File: config.mk
export PLATFORM = ihp-sg13g2
export DESIGN_NAME = shift_normalizer
export DESIGN_NICKNAME = d
export VERILOG_FILES = /design/src/rtl/shift_normalizer.sv
export SDC_FILE = /design/constraint.sdc
export NUM_CORES = 1
export LEC_CHECK = 0
export ABC_AREA = 1
export ABC_CLOCK_PERIOD_IN_PS = 1300
export BUFFER_PORTS_ARGS = -buffer_cell sg13g2_buf_2
export CAP_MARGIN = 20
export CORE_ASPECT_RATIO = 0.75
export CORE_MARGIN = 25
export CORE_UTILIZATION = 40
export CTS_CLUSTER_DIAMETER = 150
export DETAILED_ROUTE_END_ITERATION = 10
export PLACE_DENSITY = 0.61
export SLEW_MARGIN = 20
export SYNTH_ARGS = -nofsm -noshare
export SYNTH_HDL_FRONTEND = slang
export SYNTH_SLANG_ARGS = --single-unit
export TNS_END_PERCENT = 5
File: constraint.sdc
create_clock -name clk -period 1.3 [get_ports clk]
set_clock_uncertainty 0.1 [all_clocks]
set_input_delay 0.195 -clock clk [delete_from_list [all_inputs] [get_ports clk]]
set_output_delay 0.195 -clock clk [all_outputs]
set_load 0.05 [all_outputs]
File: src/rtl/shift_normalizer.sv
// shift_normalizer: sequential left-normalizer with valid/ready on both sides.
// Shifts the accepted word left by one bit per cycle until it is normalized,
// then presents the normalized word, the shift count and a zero flag.
//
// Ports:
//   clk, nrst            clock, asynchronous active-low reset
//   in_valid / in_ready  input handshake (in_ready high only in IDLE)
//   i                    word to normalize
//   sgn                  signed normalization request (SHIFT_NORM_SIGNED_EN only)
//   out_valid / out_ready output handshake (out_valid high only in DONE)
//   o, n, zero           normalized word, left-shift count, input-was-zero
//
// Optional feature macro: SHIFT_NORM_SIGNED_EN (adds sgn and signed stop rule).
module shift_normalizer #(
   parameter int unsigned WIDTH = 8,
   localparam int unsigned CW = $clog2(WIDTH) + 1
) (
   input  logic             clk,
   input  logic             nrst,
   input  logic             in_valid,
   output logic             in_ready,
   input  logic [WIDTH-1:0] i,
`ifdef SHIFT_NORM_SIGNED_EN
   input  logic             sgn,
`endif
   output logic             out_valid,
   input  logic             out_ready,
   output logic [WIDTH-1:0] o,
   output logic [CW-1:0]    n,
   output logic             zero
);

   typedef enum logic [1:0] {
      IDLE  = 2'd0,
      SHIFT = 2'd1,
      DONE  = 2'd2
   } state_t;

   state_t           state;
   logic [WIDTH-1:0] data;
   logic [CW-1:0]    cnt;
   logic             sgn_mode;
   logic             all_zero;
   logic             all_one;
   logic             zero_case;
   logic             stop;

`ifdef SHIFT_NORM_SIGNED_EN
   logic sgn_q;
   assign sgn_mode = sgn_q;
`else
   assign sgn_mode = 1'b0;
`endif

   // Termination tests on the registered working word.
   assign all_zero  = (data == '0);
   assign all_one   = (data == '1);
   assign zero_case = all_zero | (sgn_mode & all_one);
   assign stop      = sgn_mode ? (data[WIDTH-1] ^ data[WIDTH-2]) : data[WIDTH-1];

   // Control FSM with registered handshake and result outputs.
   always_ff @(posedge clk or negedge nrst) begin
      if (!nrst) begin
         state     <= IDLE;
         data      <= '0;
         cnt       <= '0;
         in_ready  <= 1'b1;
         out_valid <= 1'b0;
         o         <= '0;
         n         <= '0;
         zero      <= 1'b0;
`ifdef SHIFT_NORM_SIGNED_EN
         sgn_q     <= 1'b0;
`endif
      end else begin
         case (state)
            IDLE: begin
               if (in_valid) begin
                  data     <= i;
                  cnt      <= '0;
                  in_ready <= 1'b0;
                  state    <= SHIFT;
`ifdef SHIFT_NORM_SIGNED_EN
                  sgn_q    <= sgn;
`endif
               end
            end
            SHIFT: begin
               if (zero_case) begin
                  // Unsigned zero has no MSB to find; signed 0/-1 is fully redundant.
                  cnt       <= sgn_mode ? CW'(WIDTH - 1) : CW'(WIDTH);
                  n         <= sgn_mode ? CW'(WIDTH - 1) : CW'(WIDTH);
                  o         <= data << (WIDTH - 1);
                  zero      <= all_zero;
                  out_valid <= 1'b1;
                  state     <= DONE;
               end else if (stop) begin
                  o         <= data;
                  n         <= cnt;
                  zero      <= 1'b0;
                  out_valid <= 1'b1;
                  state     <= DONE;
               end else begin
                  data <= data << 1;
                  cnt  <= cnt + CW'(1);
               end
            end
            DONE: begin
               if (out_ready) begin
                  out_valid <= 1'b0;
                  in_ready  <= 1'b1;
                  state     <= IDLE;
               end
            end
            default: begin
               out_valid <= 1'b0;
               in_ready  <= 1'b1;
               state     <= IDLE;
            end
         endcase
      end
   end

endmodule

== Yosys cells after proc, flatten, opt, wreduce, memory -nomap -nowiden ==
Index checks and enable logic that the tools add are counted.

* Add/sub/neg operators: 1
* Bitwise logic cells: 2
* Reduce and logical (&&, ||, !) cells: 11
* Muxes and demuxes: 26
* Equality and inequality tests: 8

{| class="wikitable"
|+ Operators by type and width
! operator !! number
|-
| 8-bit 2-to-1 mux || 5
|-
| 4-bit 2-to-1 mux || 5
|-
| 8-bit one-hot mux with 2 select lines || 1
|-
| 3-bit AND reduction || 5
|-
| 8-bit zero test || 1
|-
| 2-bit 2-to-1 mux || 4
|-
| 2-bit inequality test (second input constant) || 4
|-
| 4-bit one-hot mux with 2 select lines || 1
|-
| 1-bit 2-to-1 mux || 7
|-
| 3-bit inequality test (second input constant) || 2
|-
| 1-bit one-hot mux with 3 select lines || 2
|-
| 2-bit one-hot mux with 3 select lines || 1
|-
| 4-bit by 1-bit adder with 4-bit output (second input constant) || 1
|-
| 4-bit AND reduction || 1
|-
| 2-bit nonzero test || 2
|-
| 2-bit by 1-bit equality test with 1-bit output (second input constant) || 1
|-
| 2-bit equality test (second input constant) || 1
|-
| 2-bit zero test || 1
|-
| 1-bit inverter || 2
|-
| 2-bit AND reduction || 1
|}

* Bits of input ports: 12
* Bits in registers: 29
* Output and inout bits: 15

== Longest topological paths before layout ==
Gate-level depths: netlist of the first run.

* Word-level depth: 4
* Depth in mapped cells: 9
* Gate-level depth less buffers: 9

== Least setup slack after synthesis of the first run ==
Ideal clock, no wire load.

* Path kind: reg2reg
* Start point: register state[0]
* End point: register data[5]
* Clock period less this slack: 1,015 ps
* Arrival time: 793 ps
* Stages on the path, launching flop included: 10
* Setup time: 121 ps
* Path slack: 285 ps
* Data required time: 1,079 ps
* Buffers on the path: 1
* Cell sequence: dfrbpq_1 > inv_4 > nor2_2 > inv_2 > nor2_2 > nand2_2 > nand2_2 > buf_8 > nor2_1 > a21oi_2

* Longest elaborated chain between the ends: 3
* Elaborated cells on any way between the ends: 8
* Classes of those cells: eq/ne: 4; mux: 1; reduce/logical: 3

{| class="wikitable"
|+ RTL lines
! what !! RTL line !! source
|-
| start: declaration || 39 || <nowiki>state_t state;</nowiki>
|-
| start signal: assignment || 64 || <nowiki>state <= IDLE;</nowiki>
|-
| start signal: assignment || 82 || <nowiki>state <= SHIFT;</nowiki>
|-
| start signal: assignment || 96 || <nowiki>state <= DONE;</nowiki>
|-
| 2-bit by 1-bit equality test with 1-bit output or 2-bit zero test (tied branches) || 76 || <nowiki>case (state)</nowiki>
|-
| 2-bit inequality test (no source line) or 2-bit nonzero test (tied branches) || -- ||
|-
| 4-bit AND reduction (no source line) || -- ||
|-
| end signal: assignment || 79 || <nowiki>data <= i;</nowiki>
|-
| end signal: assignment || 104 || <nowiki>data <= data << 1;</nowiki>
|-
| end: declaration || 40 || <nowiki>logic [WIDTH-1:0] data;</nowiki>
|}

Several ways; a longest one is shown, not always the timed one.
A chain may end at the register's enable or synchronous reset.

== Worst setup path in the final report of the first run ==
* Start point: register data[7]
* End point: register o[5]

* Longest elaborated chain between the ends: 3
* Elaborated cells on any way between the ends: 4
* Classes of those cells: mux: 1; reduce/logical: 3

{| class="wikitable"
|+ RTL lines
! what !! RTL line !! source
|-
| 8-bit zero test || 56 || <nowiki>assign all_zero = (data == '0);</nowiki>
|-
| 2-bit nonzero test (no source line) || -- ||
|-
| 2-bit AND reduction (no source line) || -- ||
|-
| end signal: assignment || 93 || <nowiki>o <= data << (WIDTH - 1);</nowiki>
|-
| end signal: assignment || 98 || <nowiki>o <= data;</nowiki>
|-
| end: declaration || 28 || <nowiki>output logic [WIDTH-1:0] o,</nowiki>
|}

Several ways; a longest one is shown, not always the timed one.

==> results of run 1 <==
## report_power, final
part | total (mW) | internal, mW | switching (mW)
clock network | 0.466 | 0.259 | 0.207
registers | 1.92 | 1.75 | 0.172
logic | 1.23 | 0.383 | 0.846
total | 3.62 | 2.39 | 1.23
## critical path, delay by kind of cell, from the launching register on
kind / cells / cell delay, ps
and+or+nand+nor: 5 / 460
AOI/OAI and AO/OA: 1 / 100
buffers and inverters: 2 / 160
DFF: 1 / 220
## how the worst min path moves through the flow
stage,startpoint,end,cells after the start
global placement,out_valid,out_valid,2
global route,i[0],data[0],3
floorplan,in_ready,in_ready,2
CTS,i[0],data[0],3
finish,i[0],data[0],3
detailed placement,o[2],o[2],2
## registers in the layout, summed over array words and instances, names as in the netlist
name / count
cnt: 4
data: 8
in_ready: 1
n: 4
o: 8
out_valid: 1
state: 2
zero: 1
## kinds of logic after synthesis
kind of cell | count (synthesis)
AND/OR/NAND/NOR | 55
flip-flops | 29
buffers and inverters | 30
XOR/XNOR | 2
AO/OA/AOI/OAI | 34
## synthesized netlist by cell type
| library cell | number |
|---|---|
| sg13g2_xnor2_1 | 2 |
| sg13g2_inv_2 | 6 |
| sg13g2_o21ai_1 | 15 |
| sg13g2_nor2_1 | 13 |
| sg13g2_nand2_2 | 3 |
| sg13g2_nand2_1 | 26 |
| sg13g2_nor3_1 | 2 |
| sg13g2_dfrbpq_1 | 29 |
| sg13g2_a21oi_1 | 10 |
| sg13g2_a22oi_1 | 6 |
| sg13g2_nand3_1 | 3 |
| sg13g2_inv_1 | 20 |
| sg13g2_nor2_2 | 8 |
| sg13g2_buf_8 | 3 |
| sg13g2_inv_4 | 1 |
| sg13g2_a21oi_2 | 2 |
| sg13g2_a21o_1 | 1 |
## per-stage QoR
step | area (sq um) | hold slack [ps] | power, mW | instances | utilization
2_1_floorplan | 2470 | 168 | 2.86 | 150 | -
3_3_place_gp | 2710 | 175 | 3.14 | 184 | 0.470
3_5_place_dp | 2710 | 180 | 3.17 | 184 | 0.470
4_1_cts | 2860 | 54.1 | 3.65 | 196 | 0.495
5_1_grt | 2860 | 65.5 | 3.86 | 196 | 0.496
6_report | 2860 | 65.4 | 3.62 | 196 | 0.496
## layout make-up
type                            count  area, sq um
Inverter                           27          163
Sequential cell                    29         1420
Fill cell                         355         2910
Multi-Input combinational cell     91          811
Timing Repair Buffer               37          318
Clock inverter                      3         16.3
Clock buffer                        9          131
## per-layer routing
| layer | track usage | wire (microns) | part of all wire | up-vias |
|---|---|---|---|---|
| Metal4 | 0 | 10 | 0.0022 | 0 |
| Metal1 | - | - | - | 592 |
| Metal3 | 0.0672 | 2160 | 0.47 | 4 |
| Metal5 | 0 | 0 | 0 | - |
| Metal2 | 0.102 | 2410 | 0.53 | 456 |
## what timing repair did
action                                  CTS  global route
resized for setup                         0             1
endpoints found under the setup margin    0             4
hold buffers                              0             0
setup buffers                             0             0
==> out/metrics.csv, run 1 <==
stage,metric,value,unit
status,outcome,"complete, no violations",
die,die_height,118,microns
power_and_ir_drop,power.density_cell_area,1260,nW/um^2
placed_design,port-buffer-count,26,
die,floorplan.initialDensity,0.427,
logic_synthesis,synth.largest_area_cell,sg13g2_dfrbpq_1,
detailed_routing,drt-vias-per-instance,5.37,
logic_synthesis,synth_simple_gate_area_frac,0.182,
sta,report.final.hold_viol_count,0,
power_and_ir_drop,ir_drop,7.14,mV
cts,clock-sinks,29,
global_route,congestion_overflow_gr,0,
sta,period_utilization,0.895,
logic_synthesis,syn-instance-count,150,
sta,setup-violations-final,0,
global_route,grt_start_max_net_pins,9,
die,die_area,16600,sq um
sta,worstMarginPinSlew,223,ps
detailed_routing,drt_iter0_markers,37,
logic_synthesis,syn_nets,162,
layout,num-nets-final,207,
sta,timing_max_transition_violations_final,0,
cts,cts_tree,done,
layout,final_cell_mix,"sg13g2_dfrbpq_1, sg13g2_buf_2, sg13g2_nand2_1",
sta,final.setup.tns,0,ps
detailed_routing,wl_per_cell,23.4,microns
detailed_routing,detail_route.wirelength,4.58,mm
worst_setup_path,crit_start,data[7],
placed_design,routabilityCongestion,0.489,
logic_synthesis,ys_seq_area_frac,0.576,
detailed_routing,vias,1052,
global_route,all_layer_global_routing_usage,0.0414,
layout,final_layout_size_suffix_gt1_frac,0.286,
sta,slew_headroom,0.911,
worst_setup_path,worstPathCellList,nor2_2 > inv_2 > nor2_2 > nand2_2 > nor2_2 > nor2_2 > buf_2 > o21ai_1,
sta,rsz0062_at_grt,no,
worst_setup_path,critical_path_arrival,1140,ps
worst_setup_path,worstSetupEndpoint,o[5],
logic_synthesis,synth_top_area_frac,0.576,
worst_setup_path,cp_slowest_stage_delay,220,ps
layout,layout.cells.most_common,sg13g2_dfrbpq_1,
placed_design,place_hpwl,3.68,mm
global_route,global_route_wire_length_before_repair,7.35,mm
sta,min_period,1160,ps
cts,clock-root-buffer,sg13g2_buf_4,
logic_synthesis,synth.distinct_cells,17,
die,row_count,17,
logic_synthesis,main_combinational_cell_family_by_area_after_synthesis,simple AND/OR/NAND/NOR gates,
worst_setup_path,setup.worst_path.end_class,register,
logic_synthesis,ys.warnings.count,1,
global_route,number_of_global_route_vias_before_repair,1149,
cts,cts_buffer_depth,2,
detailed_routing,drt-pass1-iter-count,4,
run,cap_violations,0,
logic_synthesis,muxShareOfSynthArea,0,
worst_setup_path,setup.worst_path.start_class,register,
logic_synthesis,complex_gate_fraction_of_the_synthesized_area,0.135,
logic_synthesis,syn_area_per_cell,16.4,sq um
worst_setup_path,r2r-start,data[7],
worst_setup_path,timing.rr.end,o[5],
logic_synthesis,post_synth_main_area_contributors,"sg13g2_dfrbpq_1, sg13g2_nand2_1, sg13g2_o21ai_1",
layout,flow.area_growth_from_synthesis,16.0,%
worst_setup_path,timing.critical_path.fanout_max,8,
die,placeableCoreArea,5770,sq um
global_route,antenna_found_initial,0,
die,pin_count,27,
power_and_ir_drop,cellLeakagePower,194,nW
worst_setup_path,required,1280,ps
worst_setup_path,worst_path_most_repeated_cell,sg13g2_nor2_2,
placed_design,post-place-ws,113,ps
die,tapCellCount,0,
layout,antenna_cells,0,
worst_setup_path,crit_slowest_cell,sg13g2_dfrbpq_1,
logic_synthesis,ys_ff_latch,29,
cts,later_pin_clock_latency_in_the_skew_report,210,ps
cts,htreeDepth,3,
worst_setup_path,crit_type,register to register,
detailed_routing,detail-route-antenna-nets,0,
sta,fanout_violations,0,
cts,cts_buffers,9,
logic_synthesis,synthesis.area,2470,sq um
cts,clk_pin_slew_worst_paths,40,ps
die,die_width,141,microns
sta,clock.fmax,859,MHz
logic_synthesis,synth_xor_xnor_area_share,0.0118,
worst_setup_path,r2r_setup_slack,140,ps
sta,finalWorstSetupSlack,136,ps
min_path,hold_class,input pin to register,
worst_setup_path,worst-r2r-cell-count,8,
detailed_routing,drc,0,
Power figures use the tool's default switching activity.
==> run 2, diff against run 1 <==
Settings changed: CORE_ASPECT_RATIO 0.75 to default.
==> run 2 against run 1 <==
Against the previous run: combinational power about the same; total power down 0.45%; routed wire length decreased by 6.2%; via count increased by 1.4%; sequential power hardly changed; hold slack got worse by 22 ps; critical path depth is 1 higher; design area decreased by 0.51%; critical path type unchanged; critical endpoint is now cnt[1]; largest cell class unchanged; highest routed layer unchanged.
==> out/metrics.csv, run 2 (synthesized netlist as in run 1, its figures left out) <==
stage,metric,value,unit,change
layout,flow.area_growth_from_synthesis,15.4,%,
cts,clock-sinks,29,,unchanged
detailed_routing,detail_route.wirelength,4.30,mm,-6.2%
worst_setup_path,critical_path_arrival,1170,ps,+30 ps
placed_design,port-buffer-count,26,,unchanged
global_route,number_of_global_route_vias_before_repair,1148,,-0.087%
min_path,hold_class,input pin to register,,
die,pin_count,27,,unchanged
cts,post-cts-setup-buffer-count,0,,unchanged
detailed_routing,drc,0,,unchanged
cts,clk_pin_slew_worst_paths,40,ps,about the same
cts,clock-root-buffer,sg13g2_buf_4,,
power_and_ir_drop,cellLeakagePower,201,nW,+4.0%
worst_setup_path,crit_type,register to register,,
cts,cts_buffers,9,,unchanged
status,outcome,"complete, no violations",,
global_route,grt_metal3_usage,0.0676,,+0.000341
die,die_height,129,microns,+8.9%
die,tapCellCount,0,,unchanged
global_route,antenna_found_initial,0,,unchanged
placed_design,placed_cells_incl_taps,182,,-1.1%
cts,hold_fix_buffers_at_cts,0,,unchanged
min_path,worst_hold_path.num_cells,3,,unchanged
layout,largest_registers,"data x8, o x8",,
run,cap_violations,0,,unchanged
detailed_routing,wl_per_cell,22.1,microns,-5.2%
detailed_routing,detail-route-antenna-nets,0,,unchanged
sta,timing_max_transition_violations_final,0,,unchanged
global_route,grt_start_max_net_pins,9,,unchanged
sta,rsz0062_at_grt,no,,
cts,later_pin_clock_latency_in_the_skew_report,220,ps,about the same
die,floorplan.initialDensity,0.419,,-0.00805
placed_design,place_hpwl,3.36,mm,-8.7%
layout,num-nets-final,205,,-0.97%
die,placeableCoreArea,5880,sq um,+1.9%
die,die_width,129,microns,-8.6%
sta,clock.fmax,846,MHz,-1.5%
layout,final.fill_count,360,,+1.4%
layout,layout.cells.most_common,sg13g2_dfrbpq_1,,
global_route,metal4_usage,0,,unchanged
sta,report.final.hold_viol_count,0,,unchanged
detailed_routing,vias,1067,,+1.4%
sta,min_period,1180,ps,+17.4 ps
layout,final_cell_mix,"sg13g2_dfrbpq_1, sg13g2_buf_2, sg13g2_nand2_1",,
worst_setup_path,r2r-start,state[0],,
sta,setup-violations-final,0,,unchanged
power_and_ir_drop,ir_drop,6.51,mV,-8.8%
sta,fanout_violations,0,,unchanged
global_route,global_route_wire_length_before_repair,6.79,mm,-7.6%
global_route,all_layer_global_routing_usage,0.0391,,-0.00229
detailed_routing,drt-pass1-iter-count,4,,unchanged
sta,period_utilization,0.909,,+0.0134
worst_setup_path,timing.critical_path.fanout_max,8,,unchanged
cts,cts_tree,done,,
placed_design,routabilityCongestion,0.512,,+4.6%
global_route,gr-max-usage-layer,Metal2,,
min_path,min_from,i[0],,
cts,post_cts_resized,0,,unchanged
cts,htreeDepth,3,,unchanged
worst_setup_path,required,1290,ps,about the same
worst_setup_path,setup.worst_path.end_class,register,,
detailed_routing,drt_iter0_markers,62,,+68%
power_and_ir_drop,power.density_cell_area,1270,nW/um^2,about the same
global_route,congestion_overflow_gr,0,,unchanged
die,row_count,20,,+3
layout,antenna_cells,0,,unchanged
sta,slew_headroom,0.908,,-0.00318
worst_setup_path,crit_start,state[0],,
die,die_area,16500,sq um,-0.49%
sta,worstMarginPinSlew,231,ps,+7.97 ps
worst_setup_path,setup.worst_path.start_class,register,,
global_route,groute.layer.metal2.usage,0.0911,,-0.0110
layout,instances_no_fill,194,,-1.0%
worst_setup_path,worst-r2r-cell-count,9,,+1
cts,cts_buffer_depth,2,,unchanged
sta,final.setup.tns,0,ps,unchanged
layout,final_layout_size_suffix_gt1_frac,0.289,,+0.00295
power_and_ir_drop,post-layout-total-power,3.60,mW,-0.45%
detailed_routing,drt-vias-per-instance,5.50,,+2.5%
placed_design,placed_area,2700,sq um,-0.47%
layout,postLayoutCellArea,2840,sq um,-0.51%
==> run 2: layout make-up <==
cell class / count / area (sq um) / area share
flip-flops and latches: 29 / 1420 / 0.499
inverters: 27 / 163 / 0.0574
repair buffers: 35 / 303 / 0.107
clock buffers: 9 / 131 / 0.0459
clock inverters: 3 / 16.3 / 0.00574
multi-input cells: 91 / 811 / 0.285
==> run 2: final timing paths <==
path                       slack, ps      end
hold / removal                    40  data[0]
hold reg to reg                  190     o[7]
setup reg to reg                 120   cnt[1]
max in group asynchronous        680     n[1]
min in group asynchronous        110  data[5]
setup / recovery                 120   cnt[1]
==> run 2: through the flow <==
step / util / hold WS [ps] / setup slack, ps
final: 0.484 / 43.3 / 119
after floorplan: - / 168 / 285
after global placement: 0.459 / 176 / 151
after detailed placement: 0.459 / 183 / 152
after CTS: 0.484 / 36.3 / 132
after global routing: 0.484 / 34.3 / 13.2
==> run 2: worst max-delay path, cell delays in order, from the launching register on <==
cell and delay (ps):
sg13g2_dfrbpq_1 230, sg13g2_inv_4 40, sg13g2_nor2_2 50, sg13g2_inv_2 80, sg13g2_nor2_2 70, sg13g2_buf_1 180
sg13g2_nor2_1 100, sg13g2_nor2_1 90, sg13g2_nor2_1 50, sg13g2_a21oi_1 70
==> run 2: power by group <==
part	total [mW]	switching (mW)	internal [mW]
Clock	0.473	0.214	0.259
Sequential	1.91	0.165	1.75
Combinational	1.21	0.838	0.375
==> run 2: routing by layer <==
layer	share of wire	wire [microns]	up-vias
Metal1	-	-	584
Metal2	0.51	2170	474
Metal3	0.49	2090	9
Metal4	0.0086	37	0
Metal5	0	0	-
